--- src/rtl/rng_scheduler.sv ---
// Round-robin front end for the shared xorshift128 PRNG: seed/warm-up sequencing
// and per-grant uniform sampling in [0, bound) by masked rejection.
module rng_scheduler #(
    parameter int NREQ      = 4,
    parameter int WIDTH     = 8,
    parameter int WARMUP    = 16,
    parameter int MAX_TRIES = 8
) (
    input  logic                    clk,
    input  logic                    rst,
    input  logic [127:0]            seed,
    input  logic                    reseed,
    output logic                    rng_rst,
    input  logic [31:0]             rng_out,
    input  logic [NREQ-1:0]         req,
    input  logic [NREQ*WIDTH-1:0]   bound,
    output logic [NREQ-1:0]         ack,
    output logic [WIDTH-1:0]        rand_data,
    output logic                    ready
);

    localparam int SW = $clog2(NREQ);
    localparam int WW = $clog2(WARMUP + 1);
    localparam int TW = $clog2(MAX_TRIES + 1);

    typedef enum logic [2:0] {SEED, WARM, IDLE, SAMPLE, ACK} state_t;

    state_t          state;
    logic [SW-1:0]   rr_ptr, sel, pick;
    logic            pick_vld;
    logic [WIDTH-1:0] bnd, cand, mask;
    logic            accept;
    logic            reseed_pending;
    logic [WW-1:0]   wcnt;
    logic [TW-1:0]   tries;

    // seed is wired straight to the PRNG; this block only sequences its load
    logic unused_bits;
    assign unused_bits = ^{seed, rng_out[31:WIDTH]};

    function automatic logic [WIDTH-1:0] mask_of(input logic [WIDTH-1:0] b);
        logic [WIDTH-1:0] m;
        m = b - WIDTH'(1);
        for (int s = 1; s < WIDTH; s = s * 2)
            m = m | (m >> s);
        return m;
    endfunction

    // first requester at or after rr_ptr, wrapping
    always_comb begin
        int idx;
        pick_vld = 1'b0;
        pick     = '0;
        idx      = 0;
        for (int k = NREQ - 1; k >= 0; k--) begin
            idx = int'(rr_ptr) + k;
            if (idx >= NREQ) idx = idx - NREQ;
            if (req[idx]) begin
                pick_vld = 1'b1;
                pick     = idx[SW-1:0];
            end
        end
    end

    assign mask    = mask_of(bnd);
    assign cand    = rng_out[WIDTH-1:0] & mask;
    assign accept  = (bnd == '0) || (cand < bnd);
    assign ready   = (state == IDLE) || (state == SAMPLE) || (state == ACK);
    assign rng_rst = (state == SEED) && !rst;

    always_ff @(posedge clk) begin
        if (rst) begin
            state          <= SEED;
            ack            <= '0;
            rand_data      <= '0;
            rr_ptr         <= '0;
            sel            <= '0;
            bnd            <= '0;
            reseed_pending <= 1'b0;
            wcnt           <= '0;
            tries          <= '0;
        end else begin
            ack       <= '0;
            rand_data <= '0;
            if (reseed) reseed_pending <= 1'b1;
            case (state)
                SEED: begin
                    wcnt  <= '0;
                    state <= WARM;
                end
                WARM: begin
                    if (wcnt == WW'(WARMUP - 1)) state <= IDLE;
                    else                         wcnt  <= wcnt + WW'(1);
                end
                IDLE: begin
                    if (reseed_pending) begin
                        reseed_pending <= reseed;
                        state          <= SEED;
                    end else if (pick_vld) begin
                        sel   <= pick;
                        bnd   <= bound[pick*WIDTH +: WIDTH];
                        tries <= '0;
                        state <= SAMPLE;
                    end
                end
                SAMPLE: begin
                    if (accept) begin
                        rand_data <= cand;
                        ack       <= NREQ'(1) << sel;
                        state     <= ACK;
                    end else if (tries == TW'(MAX_TRIES - 1)) begin
                        // mask < 2*bound, so this stays below bound
                        rand_data <= cand - bnd;
                        ack       <= NREQ'(1) << sel;
                        state     <= ACK;
                    end else begin
                        tries <= tries + TW'(1);
                    end
                end
                ACK: begin
                    rr_ptr <= (sel == SW'(NREQ - 1)) ? '0 : sel + SW'(1);
                    state  <= IDLE;
                end
                default: state <= SEED;
            endcase
        end
    end

endmodule

--- config.mk ---
export PLATFORM = ihp-sg13g2
export DESIGN_NAME = rng_scheduler
export DESIGN_NICKNAME = d
export VERILOG_FILES = /design/src/rtl/rng_scheduler.sv
export SDC_FILE = /design/constraint.sdc
export NUM_CORES = 1
export LEC_CHECK = 0
export BUFFER_PORTS_ARGS = -buffer_cell sg13g2_buf_2
export CAP_MARGIN = 0
export CORE_MARGIN = 25
export CORE_UTILIZATION = 48
export CTS_CLUSTER_SIZE = 6
export DETAILED_ROUTE_END_ITERATION = 16
export PLACE_DENSITY = 0.9
export SYNTH_ARGS = -nofsm -noshare
export SYNTH_HDL_FRONTEND = slang
export SYNTH_SLANG_ARGS = --single-unit
--- constraint.sdc ---
create_clock -name clk -period 2.6 [get_ports clk]
set_clock_uncertainty 0.1 [all_clocks]
set_input_delay 0.39 -clock clk [delete_from_list [all_inputs] [get_ports clk]]
set_output_delay 0.39 -clock clk [all_outputs]
set_load 0.01 [all_outputs]
==> impl_metrics.env, run 1 <==
export IMPL_ys_warn_count=1
export IMPL_cts_resized=0
export IMPL_final_min_period_over_clock_period_pct=81.0
export IMPL_portion_of_synthesized_cell_area_occupied_by_the_leading_cell_type_pct=37.3
export IMPL_well_tap_count=0
export IMPL_cts_made_buffers=9
export IMPL_synth_ff_latch_count=37
export IMPL_fin_util_pct=58.2
export IMPL_cts_setup_buffers=0
export IMPL_critical_path_max_stage_delay_ns=0.21
export IMPL_grt_overflow_total=0
export IMPL_setup_viol_count_final=0
export IMPL_dp_cells=428
export IMPL_critPathKind="register to register"
export IMPL_root_buffer_master="sg13g2_buf_4"
export IMPL_path_cells="buf_1 > or3_1 > nand4_1 > and2_1 > nor2_1 > nand3_1 > and3_2 > a21oi_2 > o21ai_1 > buf_1 > nor3_1"
export IMPL_cellPowerDensity_nw_per_um2=196
export IMPL_top_layer="Metal4"
export IMPL_initial_antenna_violation_count=0
export IMPL_path_delay_family="simple AND/OR/NAND/NOR gates"
export IMPL_track_usage_pct=6.13
export IMPL_cts_sinks=37
export IMPL_outcome="finished, final reports clean"
export IMPL_cap_violations=0
export IMPL_routedLengthmetal2_microns=5410
export IMPL_achievable_frequency_mhz=475
export IMPL_p_leak_nw=279
export IMPL_timing_worst_slew_pin_value_ns=0.402
export IMPL_route_detailed_vias_per_inst=6.10
export IMPL_crit_fanout=8
export IMPL_final_antenna_net_count=0
export IMPL_first_global_vias=2467
export IMPL_mostFrequentLayoutCells="61 x sg13g2_buf_2, 44 x sg13g2_nor2_1, 37 x sg13g2_dfrbpq_1, 37 x sg13g2_tiehi, 35 x sg13g2_a21oi_1"
export IMPL_nNetsFinal=638
export IMPL_area_growth_pct=17.6
export IMPL_post_route_insts_no_fill=440
export IMPL_width_of_the_chip_microns=151
export IMPL_io_pins=213
export IMPL_ys_dominant_reg_cell="sg13g2_dfrbpq_1"
export IMPL_synth_seq_area_share_pct=37.3
export IMPL_synthCells=334
export IMPL_layout_cells_most_common="sg13g2_buf_2"
export IMPL_syn_avg_cell_area_sq_um=14.5
export IMPL_core_region_area_sq_um=9810
export IMPL_netlist_top_cells_area="sg13g2_dfrbpq_1 37%, sg13g2_nor2_1 6.6%, sg13g2_a21oi_1 6.5%, sg13g2_o21ai_1 6.4%, sg13g2_mux4_1 6.3%"
export IMPL_pwr_total_mw=1.12
export IMPL_timing_hold_worst_class="register to register"
export IMPL_cts_tree="built"
export IMPL_timing_setup_tns_ns=0
export IMPL_yosysTopAreaCell="sg13g2_dfrbpq_1"
export IMPL_detail_route_wl_per_cell_microns=22.8
export IMPL_place_congestion=0.550
export IMPL_firstDrtPassIters=4
export IMPL_mapped_area_sq_um=4860
export IMPL_initial_utilization_pct=49.5
export IMPL_route_final_wire_length_microns=10000
export IMPL_insertion_delay_ns=0.23
export IMPL_drt_initial_drc_count=174
export IMPL_cp_data_arrival_time_ns=2.10
export IMPL_timing_hold_violations_final=0
export IMPL_dieArea_sq_um=22700
export IMPL_fraction_of_final_layout_cells_sized_beyond_drive_strength_1_pct=17.7
export IMPL_setup_worst_path_start_class="register"
export IMPL_number_of_buffers_on_the_longest_clock_path=2
export IMPL_postCtsHoldBufs=0
export IMPL_metal4_wirelength_microns=504
export IMPL_setup_repair_after_global_routing_missed_its_margin="false"
export IMPL_grt_max_degree=9
export IMPL_critPathCaptureType="register"
export IMPL_fin_worst_hold_slack_ns=0.185
export IMPL_worst_path_max_delay_cell="sg13g2_dfrbpq_1"
export IMPL_cts_htree_levels=3
export IMPL_fin_crit_ns=2.11
export IMPL_max_slew_margin_rel_pct=84.0
export IMPL_chipHeight_microns=151
export IMPL_std_cell_rows=26
export IMPL_detailed_place_hpwl_microns=8220
export IMPL_grt_first_pass_wirelength_microns=15400
export IMPL_critPathBufInv=2
export IMPL_number_of_antenna_diodes=0
export IMPL_synthDistinctLibCells=35
export IMPL_metal3WireLength_microns=4120
export IMPL_via_count=2683
export IMPL_worst_ir_drop_vdd_mv=2.00
export IMPL_crit_top_cell="sg13g2_buf_1"
export IMPL_final_max_slew_viol_count=0
export IMPL_clk_transition_reported_paths_ns=0.04
export IMPL_place_port_buffers=60
export IMPL_fanout_violations=0
export IMPL_crit_required_ns=2.60
export IMPL_drcViolationCount=0
routing by layer:
metal   global-route usage [%]  up-vias
Metal5                       0        -
Metal4                  0.0206        0
Metal3                    9.05      124
Metal2                    16.3     1177
Metal1                       -     1382
through the flow:
stage          cell area (sq um)  worst slack (ns)
2_1_floorplan               5120             0.854
6_report                    5710             0.494
5_1_grt                     5710             0.317
3_3_place_gp                5560             0.537
4_1_cts                     5710             0.512
3_5_place_dp                5560             0.515
cells by family after synthesis:
| group | count (synthesis) | synth area share [%] |
|---|---|---|
| AO/OA/AOI/OAI | 84 | 17.0 |
| multiplexers | 12 | 7.77 |
| other | 1 | 0.149 |
| XOR/XNOR | 9 | 2.69 |
| flip-flops | 37 | 37.3 |
| AND/OR/NAND/NOR | 151 | 28.1 |
| buffers and inverters | 40 | 6.99 |
worst min-delay path, cell delays in order (launching register included):
cell	delay, ns
sg13g2_dfrbpq_1	0.19
sg13g2_inv_1	0.03
sg13g2_nor3_1	0.03
flip-flops by register name, summed over array words and instances, names as in the netlist:
name and flops:
bnd 8, rand_data 8, wcnt 5, ack 4, tries 4, state 3
rr_ptr 2, sel 2, reseed_pending 1
synth_stat cells, types with 2 or more instances:
library cell     number
sg13g2_buf_1         10
sg13g2_nor2b_1        7
sg13g2_nand2_1       24
sg13g2_nor3_2         3
sg13g2_a21oi_1       35
sg13g2_inv_1         21
sg13g2_dfrbpq_1      37
sg13g2_nand2b_1      11
sg13g2_nor4_1         3
sg13g2_nor2_1        44
sg13g2_and2_1         6
sg13g2_buf_8          3
sg13g2_nand4_1        6
sg13g2_nor4_2         2
sg13g2_a21o_1         7
sg13g2_o21ai_1       34
sg13g2_mux2_1         4
sg13g2_nand3_1       16
sg13g2_mux4_1         8
sg13g2_or4_1          5
sg13g2_or3_1          2
sg13g2_or2_1          6
sg13g2_xnor2_1        8
sg13g2_a221oi_1       6
sg13g2_nor3_1        12
sg13g2_buf_4          5
report_power, final:
group	total [mW]	internal, mW	switching, mW
Combinational	0.0819	0.0424	0.0394
Sequential	0.774	0.771	0.00238
Clock	0.263	0.130	0.133
final timing paths:
path	cells past startpoint	to	from	slack, ns
setup / recovery	11	ack[0]	bnd[1]	0.49
hold reg to reg	2	wcnt[4]	wcnt[4]	0.19
hold / removal	2	wcnt[4]	wcnt[4]	0.19
setup reg to reg	11	ack[0]	bnd[1]	0.49
final cells by class:
class / instances / area, sq um
clock inverters: 3 / 16.3
fillers: 564 / 4100
repair buffers: 77 / 670
multi-input cells: 256 / 2700
flip-flops and latches: 37 / 1810
tie cells: 37 / 269
clock buffers: 9 / 131
inverters: 21 / 114
Note: power is estimated with default switching activity, not from simulation.
==> inputs of run 2 (changes only) <==
- CORE_UTILIZATION: 48 -> 40
- PLACE_DENSITY: 0.9 -> 0.8
- clock period: 2.6 -> 1.7 ns (I/O delays scaled with it)
==> impl_metrics.env, run 2 (synthesis results as in run 1) <==
export IMPL_mostFrequentLayoutCells="71 x sg13g2_buf_2, 53 x sg13g2_buf_1, 43 x sg13g2_nor2_1"
export IMPL_drcViolationCount=0
export IMPL_outcome="complete, but fails checks"
export IMPL_fanout_violations=0
export IMPL_width_of_the_chip_microns=160
export IMPL_fraction_of_final_layout_cells_sized_beyond_drive_strength_1_pct=21.4
export IMPL_crit_fanout=5
export IMPL_final_min_period_over_clock_period_pct=105
export IMPL_initial_utilization_pct=41.9
export IMPL_initial_antenna_violation_count=0
export IMPL_cts_tree="built"
export IMPL_timing_worst_slew_pin_value_ns=0.301
export IMPL_number_of_antenna_diodes=0
export IMPL_critPathKind="register to register"
export IMPL_number_of_buffers_on_the_longest_clock_path=2
export IMPL_fin_util_pct=53.4
export IMPL_path_cells="buf_2 > nor4_2 > buf_1 > a21o_1 > and2_1 > a21o_1 > o21ai_1 > and3_2 > a21oi_2 > buf_2 > mux2_1 > o21ai_1"
export IMPL_route_detailed_vias_per_inst=5.60
export IMPL_io_pins=213
export IMPL_root_buffer_master="sg13g2_buf_4"
export IMPL_core_region_area_sq_um=11600
export IMPL_critical_path_max_stage_delay_ns=0.20
export IMPL_reg_top3="bnd x8, rand_data x8, wcnt x5"
export IMPL_cts_made_buffers=9
export IMPL_violations="negative setup slack"
export IMPL_detailed_place_hpwl_microns=8610
export IMPL_final_antenna_net_count=0
export IMPL_worst_path_max_delay_cell="sg13g2_nor4_2"
export IMPL_cts_htree_levels=3
export IMPL_crit_required_ns=1.70
export IMPL_first_global_vias=2673
export IMPL_grt_overflow_total=0
export IMPL_place_port_buffers=60
export IMPL_cp_data_arrival_time_ns=1.78
export IMPL_setup_viol_count_final=17
export IMPL_p_leak_nw=365
export IMPL_chipHeight_microns=160
export IMPL_critPathCaptureType="register"
export IMPL_timing_hold_violations_final=0
export IMPL_worst_ir_drop_vdd_mv=4.30
export IMPL_cap_violations=0
export IMPL_clk_transition_reported_paths_ns=0.04
export IMPL_insertion_delay_ns=0.22
export IMPL_drt_initial_drc_count=165
export IMPL_final_max_slew_viol_count=0
export IMPL_place_congestion=0.571
export IMPL_grt_first_pass_wirelength_microns=16400
export IMPL_via_count=2742
export IMPL_route_final_wire_length_microns=10600
export IMPL_layout_cells_most_common="sg13g2_buf_2"
export IMPL_well_tap_count=0
export IMPL_setup_ws_post_layout_ns=-0.0872
export IMPL_detail_route_wl_per_cell_microns=21.6
export IMPL_max_slew_margin_rel_pct=88.0
export IMPL_timing_setup_tns_ns=-0.733
export IMPL_track_usage_pct=5.56
export IMPL_fin_worst_hold_slack_ns=0.0921
export IMPL_timing_hold_worst_class="input port to register"
export IMPL_area_growth_pct=27.4
export IMPL_cts_sinks=37
export IMPL_grt_max_degree=9
export IMPL_nNetsFinal=688
export IMPL_std_cell_rows=28
export IMPL_setup_repair_after_global_routing_missed_its_margin="true"
export IMPL_dieArea_sq_um=25700
export IMPL_firstDrtPassIters=4
export IMPL_achievable_frequency_mhz=560
export IMPL_setup_worst_path_start_class="register"
export IMPL_fin_crit_ns=1.79
export IMPL_cellPowerDensity_nw_per_um2=277
==> run 2: changes by cell type in the layout (fill, tap and decap cells not counted), sizes merged <==
cell,delta
buf,+50
==> run 2: stage by stage <==
stage | power [mW] | setup WS [ns] | cells | area, sq um
finish | 1.71 | -0.0872 | 490 | 6190
global route | 1.78 | -0.160 | 490 | 6190
CTS | 1.72 | -0.0512 | 487 | 6130
detailed placement | 1.32 | -0.0886 | 471 | 5890
global placement | 1.32 | -0.0644 | 471 | 5890
floorplan | 1.26 | 0.00933 | 370 | 5120
==> run 2: per-layer routing <==
metal   global-route usage [%]  wire (microns)
Metal5                       0               0
Metal4                   0.122             409
Metal3                    8.40            4470
Metal2                    14.4            5710
==> run 2: layout make-up <==
class	instances	area, sq um
inverter	21	114
clock inverter	3	16.3
timing repair buffer	127	1090
fill	672	5390
clock buffer	9	131
tie	37	269
multi-input combinational	256	2750
sequential	37	1820
==> run 2: what timing repair did <==
item | CTS | global route
setup buffers | 4 | 3
setup endpoints to repair | 18 | 19
pin swaps | 13 | 17
gates cloned | 0 | 0
hold buffers | 0 | 0
resized for setup | 12 | 9
==> run 2: worst max-delay path, delay by kind of cell (launching register included) <==
kind | cells | cell delay (ns)
DFF | 1 | 0.18
muxes | 1 | 0.16
AOI/OAI and AO/OA | 5 | 0.47
and+or+nand+nor | 3 | 0.41
buffers and inverters | 3 | 0.33
==> run 2: path summary, 6_finish.rpt <==
| kind | from | endpoint | slack (ns) | depth (start not counted) |
|---|---|---|---|---|
| setup / recovery | bnd[7] | rand_data[2] | -0.09 | 12 |
| hold / removal | reseed | reseed_pending | 0.09 | 3 |
| setup reg to reg | bnd[7] | rand_data[2] | -0.09 | 12 |
| hold reg to reg | wcnt[4] | wcnt[4] | 0.19 | 2 |
==> run 2: report_power, final <==
part           total [mW]  switching (mW)  internal, mW
logic               0.128          0.0604        0.0679
registers            1.18         0.00364          1.18
clock network       0.401           0.201         0.199
total                1.71           0.266          1.45
==> inputs of run 3 (changes only) <==
- ABC_AREA: not set -> 1
- CORE_UTILIZATION: 40 -> 39
==> impl_metrics.env, run 3 <==
export IMPL_outcome="complete, but fails checks"
export IMPL_violations="negative setup slack"
export IMPL_dp_cells=506
export IMPL_metal3WireLength_microns=4100
export IMPL_reg_top3="bnd x8, rand_data x8, wcnt x5"
export IMPL_grt_max_degree=9
export IMPL_finish_instance_area_sq_um=6480
export IMPL_critPathCaptureType="register"
export IMPL_io_pins=213
export IMPL_number_of_buffers_on_the_longest_clock_path=2
export IMPL_layout_cells_most_common="sg13g2_buf_1"
export IMPL_dpl_cell_area_sq_um=5810
export IMPL_std_cell_rows=28
export IMPL_root_buffer_master="sg13g2_buf_4"
export IMPL_worst_ir_drop_vdd_mv=12.8
export IMPL_crit_fanout=7
export IMPL_area_growth_pct=42.2
export IMPL_setup_viol_count_final=19
export IMPL_mapped_area_sq_um=4560
export IMPL_cap_violations=0
export IMPL_netlist_top_cells_area="sg13g2_dfrbpq_1 40%, sg13g2_nand2_1 10%, sg13g2_a21oi_1 8.0%, sg13g2_inv_1 6.3%, sg13g2_o21ai_1 5.0%"
export IMPL_grt_overflow_total=0
export IMPL_cts_tree="built"
export IMPL_fraction_of_final_layout_cells_sized_beyond_drive_strength_1_pct=24.2
export IMPL_yosysTopAreaCell="sg13g2_dfrbpq_1"
export IMPL_core_region_area_sq_um=11400
export IMPL_achievable_frequency_mhz=416
export IMPL_number_of_antenna_diodes=0
export IMPL_cts_sinks=37
export IMPL_nNetsFinal=756
export IMPL_syn_avg_cell_area_sq_um=12.9
export IMPL_route_final_wire_length_microns=10400
export IMPL_place_congestion=0.537
export IMPL_critPathKind="register to register"
export IMPL_fanout_violations=0
export IMPL_track_usage_pct=5.84
export IMPL_worst_path_max_delay_cell="sg13g2_dfrbpq_2"
export IMPL_setup_worst_path_start_class="register"
export IMPL_insertion_delay_ns=0.23
export IMPL_portion_of_synthesized_cell_area_occupied_by_the_leading_cell_type_pct=39.8
export IMPL_crit_top_cell="sg13g2_nand2_2"
export IMPL_synthCells=354
export IMPL_cp_data_arrival_time_ns=2.41
export IMPL_place_port_buffers=60
export IMPL_firstDrtPassIters=4
export IMPL_yosys_cell_count_top_type="sg13g2_nand2_1"
export IMPL_cts_made_buffers=9
export IMPL_setup_ws_post_layout_ns=-0.706
export IMPL_first_global_vias=2819
export IMPL_final_antenna_net_count=0
export IMPL_initial_antenna_violation_count=0
export IMPL_setup_repair_after_global_routing_missed_its_margin="true"
export IMPL_dpl_worst_slack_ns=-0.613
export IMPL_critical_path_max_stage_delay_ns=0.19
export IMPL_fin_worst_hold_slack_ns=0.0900
export IMPL_route_detailed_vias_per_inst=5.01
export IMPL_mostFrequentLayoutCells="98 x sg13g2_buf_1, 65 x sg13g2_buf_2, 54 x sg13g2_inv_1"
export IMPL_final_min_period_over_clock_period_pct=142
export IMPL_ys_dominant_reg_cell="sg13g2_dfrbpq_1"
export IMPL_p_leak_nw=341
export IMPL_metal4_wirelength_microns=420
export IMPL_dieArea_sq_um=25000
export IMPL_initial_utilization_pct=40.1
export IMPL_grt_first_pass_wirelength_microns=16500
export IMPL_timing_setup_tns_ns=-12.59
export IMPL_max_slew_margin_rel_pct=86.3
export IMPL_timing_hold_violations_final=0
export IMPL_detailed_place_hpwl_microns=7940
export IMPL_routedLengthmetal2_microns=5880
export IMPL_fin_crit_ns=2.41
export IMPL_via_count=2814
export IMPL_fin_util_pct=57.0
export IMPL_synth_ff_latch_count=37
export IMPL_detail_route_wl_per_cell_microns=18.5
export IMPL_timing_worst_slew_pin_value_ns=0.344
export IMPL_postCtsHoldBufs=0
export IMPL_leading_post_synthesis_cells_by_instance_count="64 x sg13g2_nand2_1, 53 x sg13g2_inv_1, 40 x sg13g2_a21oi_1, 37 x sg13g2_dfrbpq_1, 25 x sg13g2_o21ai_1"
export IMPL_synth_seq_area_share_pct=39.8
export IMPL_drt_initial_drc_count=145
export IMPL_cellPowerDensity_nw_per_um2=597
export IMPL_well_tap_count=0
export IMPL_cts_htree_levels=3
export IMPL_synthDistinctLibCells=27
export IMPL_fillerInstances=644
export IMPL_chipHeight_microns=158
export IMPL_width_of_the_chip_microns=158
export IMPL_timing_hold_worst_class="input port to register"
export IMPL_ys_warn_count=1
export IMPL_pwr_total_mw=3.87
export IMPL_crit_required_ns=1.70
export IMPL_final_max_slew_viol_count=0
export IMPL_clk_transition_reported_paths_ns=0.04
export IMPL_drcViolationCount=0
export IMPL_post_route_insts_no_fill=562
run 3: cell count changes in the layout (fill, tap and decap cells not counted), sizes merged, moves of 7 or more:
cell | previous run | this run
a21o | 7 | 0
inv | 24 | 59
nor2 | 44 | 21
nand2 | 24 | 74
a22oi | 1 | 8
o21ai | 34 | 25
buf | 136 | 178
mux4 | 8 | 0
run 3: metal layers:
layer	GRT usage, %	share of wire (%)	vias up
Metal1	-	-	1537
Metal2	15.6	57	1198
Metal3	8.54	39	79
Metal4	0	4.0	0
Metal5	0	0	-
run 3: cell families (layout without fill, tap and decap cells):
| family | Yosys count | after routing | share of synthesized area, % |
|---|---|---|---|
| compound gates | 73 | 73 | 14.8 |
| xor+xnor | 15 | 15 | 4.78 |
| buf+inv | 65 | 237 | 8.40 |
| flops | 37 | 37 | 39.8 |
| mux | 8 | 8 | 3.18 |
| other cells | 1 | 37 | 0.159 |
| simple gates | 155 | 155 | 28.9 |
run 3: worst max-delay path: cells and delay by family, from the launching register on:
kind                   cells  cell delay (ns)
AOI/OAI and AO/OA          2             0.15
buffers and inverters      4             0.32
DFF                        1             0.19
and+or+nand+nor           21             1.51
run 3: timing repair:
action,in CTS,in global routing
gates resized for setup,8,36
setup buffers,23,19
pin swaps,11,19
setup endpoints to repair,27,27
cloned,0,0
run 3: power breakdown:
group,total [mW],internal (mW),switching [mW]
Combinational,1.96,0.923,1.04
Clock,0.430,0.225,0.204
Sequential,1.48,1.41,0.0724
Total,3.87,2.56,1.32
run 3: final timing paths:
check | cells after the start | end | start | slack (ns)
setup / recovery | 27 | rand_data[0] | bnd[0] | -0.71
hold / removal | 3 | reseed_pending | reseed | 0.09
setup reg to reg | 27 | rand_data[0] | bnd[0] | -0.71
hold reg to reg | 2 | wcnt[3] | wcnt[3] | 0.19
run 3: layout make-up:
class	count	area, sq um	share of cell area, %
Timing Repair Buffer	165	1410	21.8
Inverter	56	314	4.84
Tie cell	37	269	4.14
Clock inverter	3	16.3	0.252
Clock buffer	13	160	2.46
Multi-Input combinational cell	251	2490	38.4
Sequential cell	37	1820	28.1
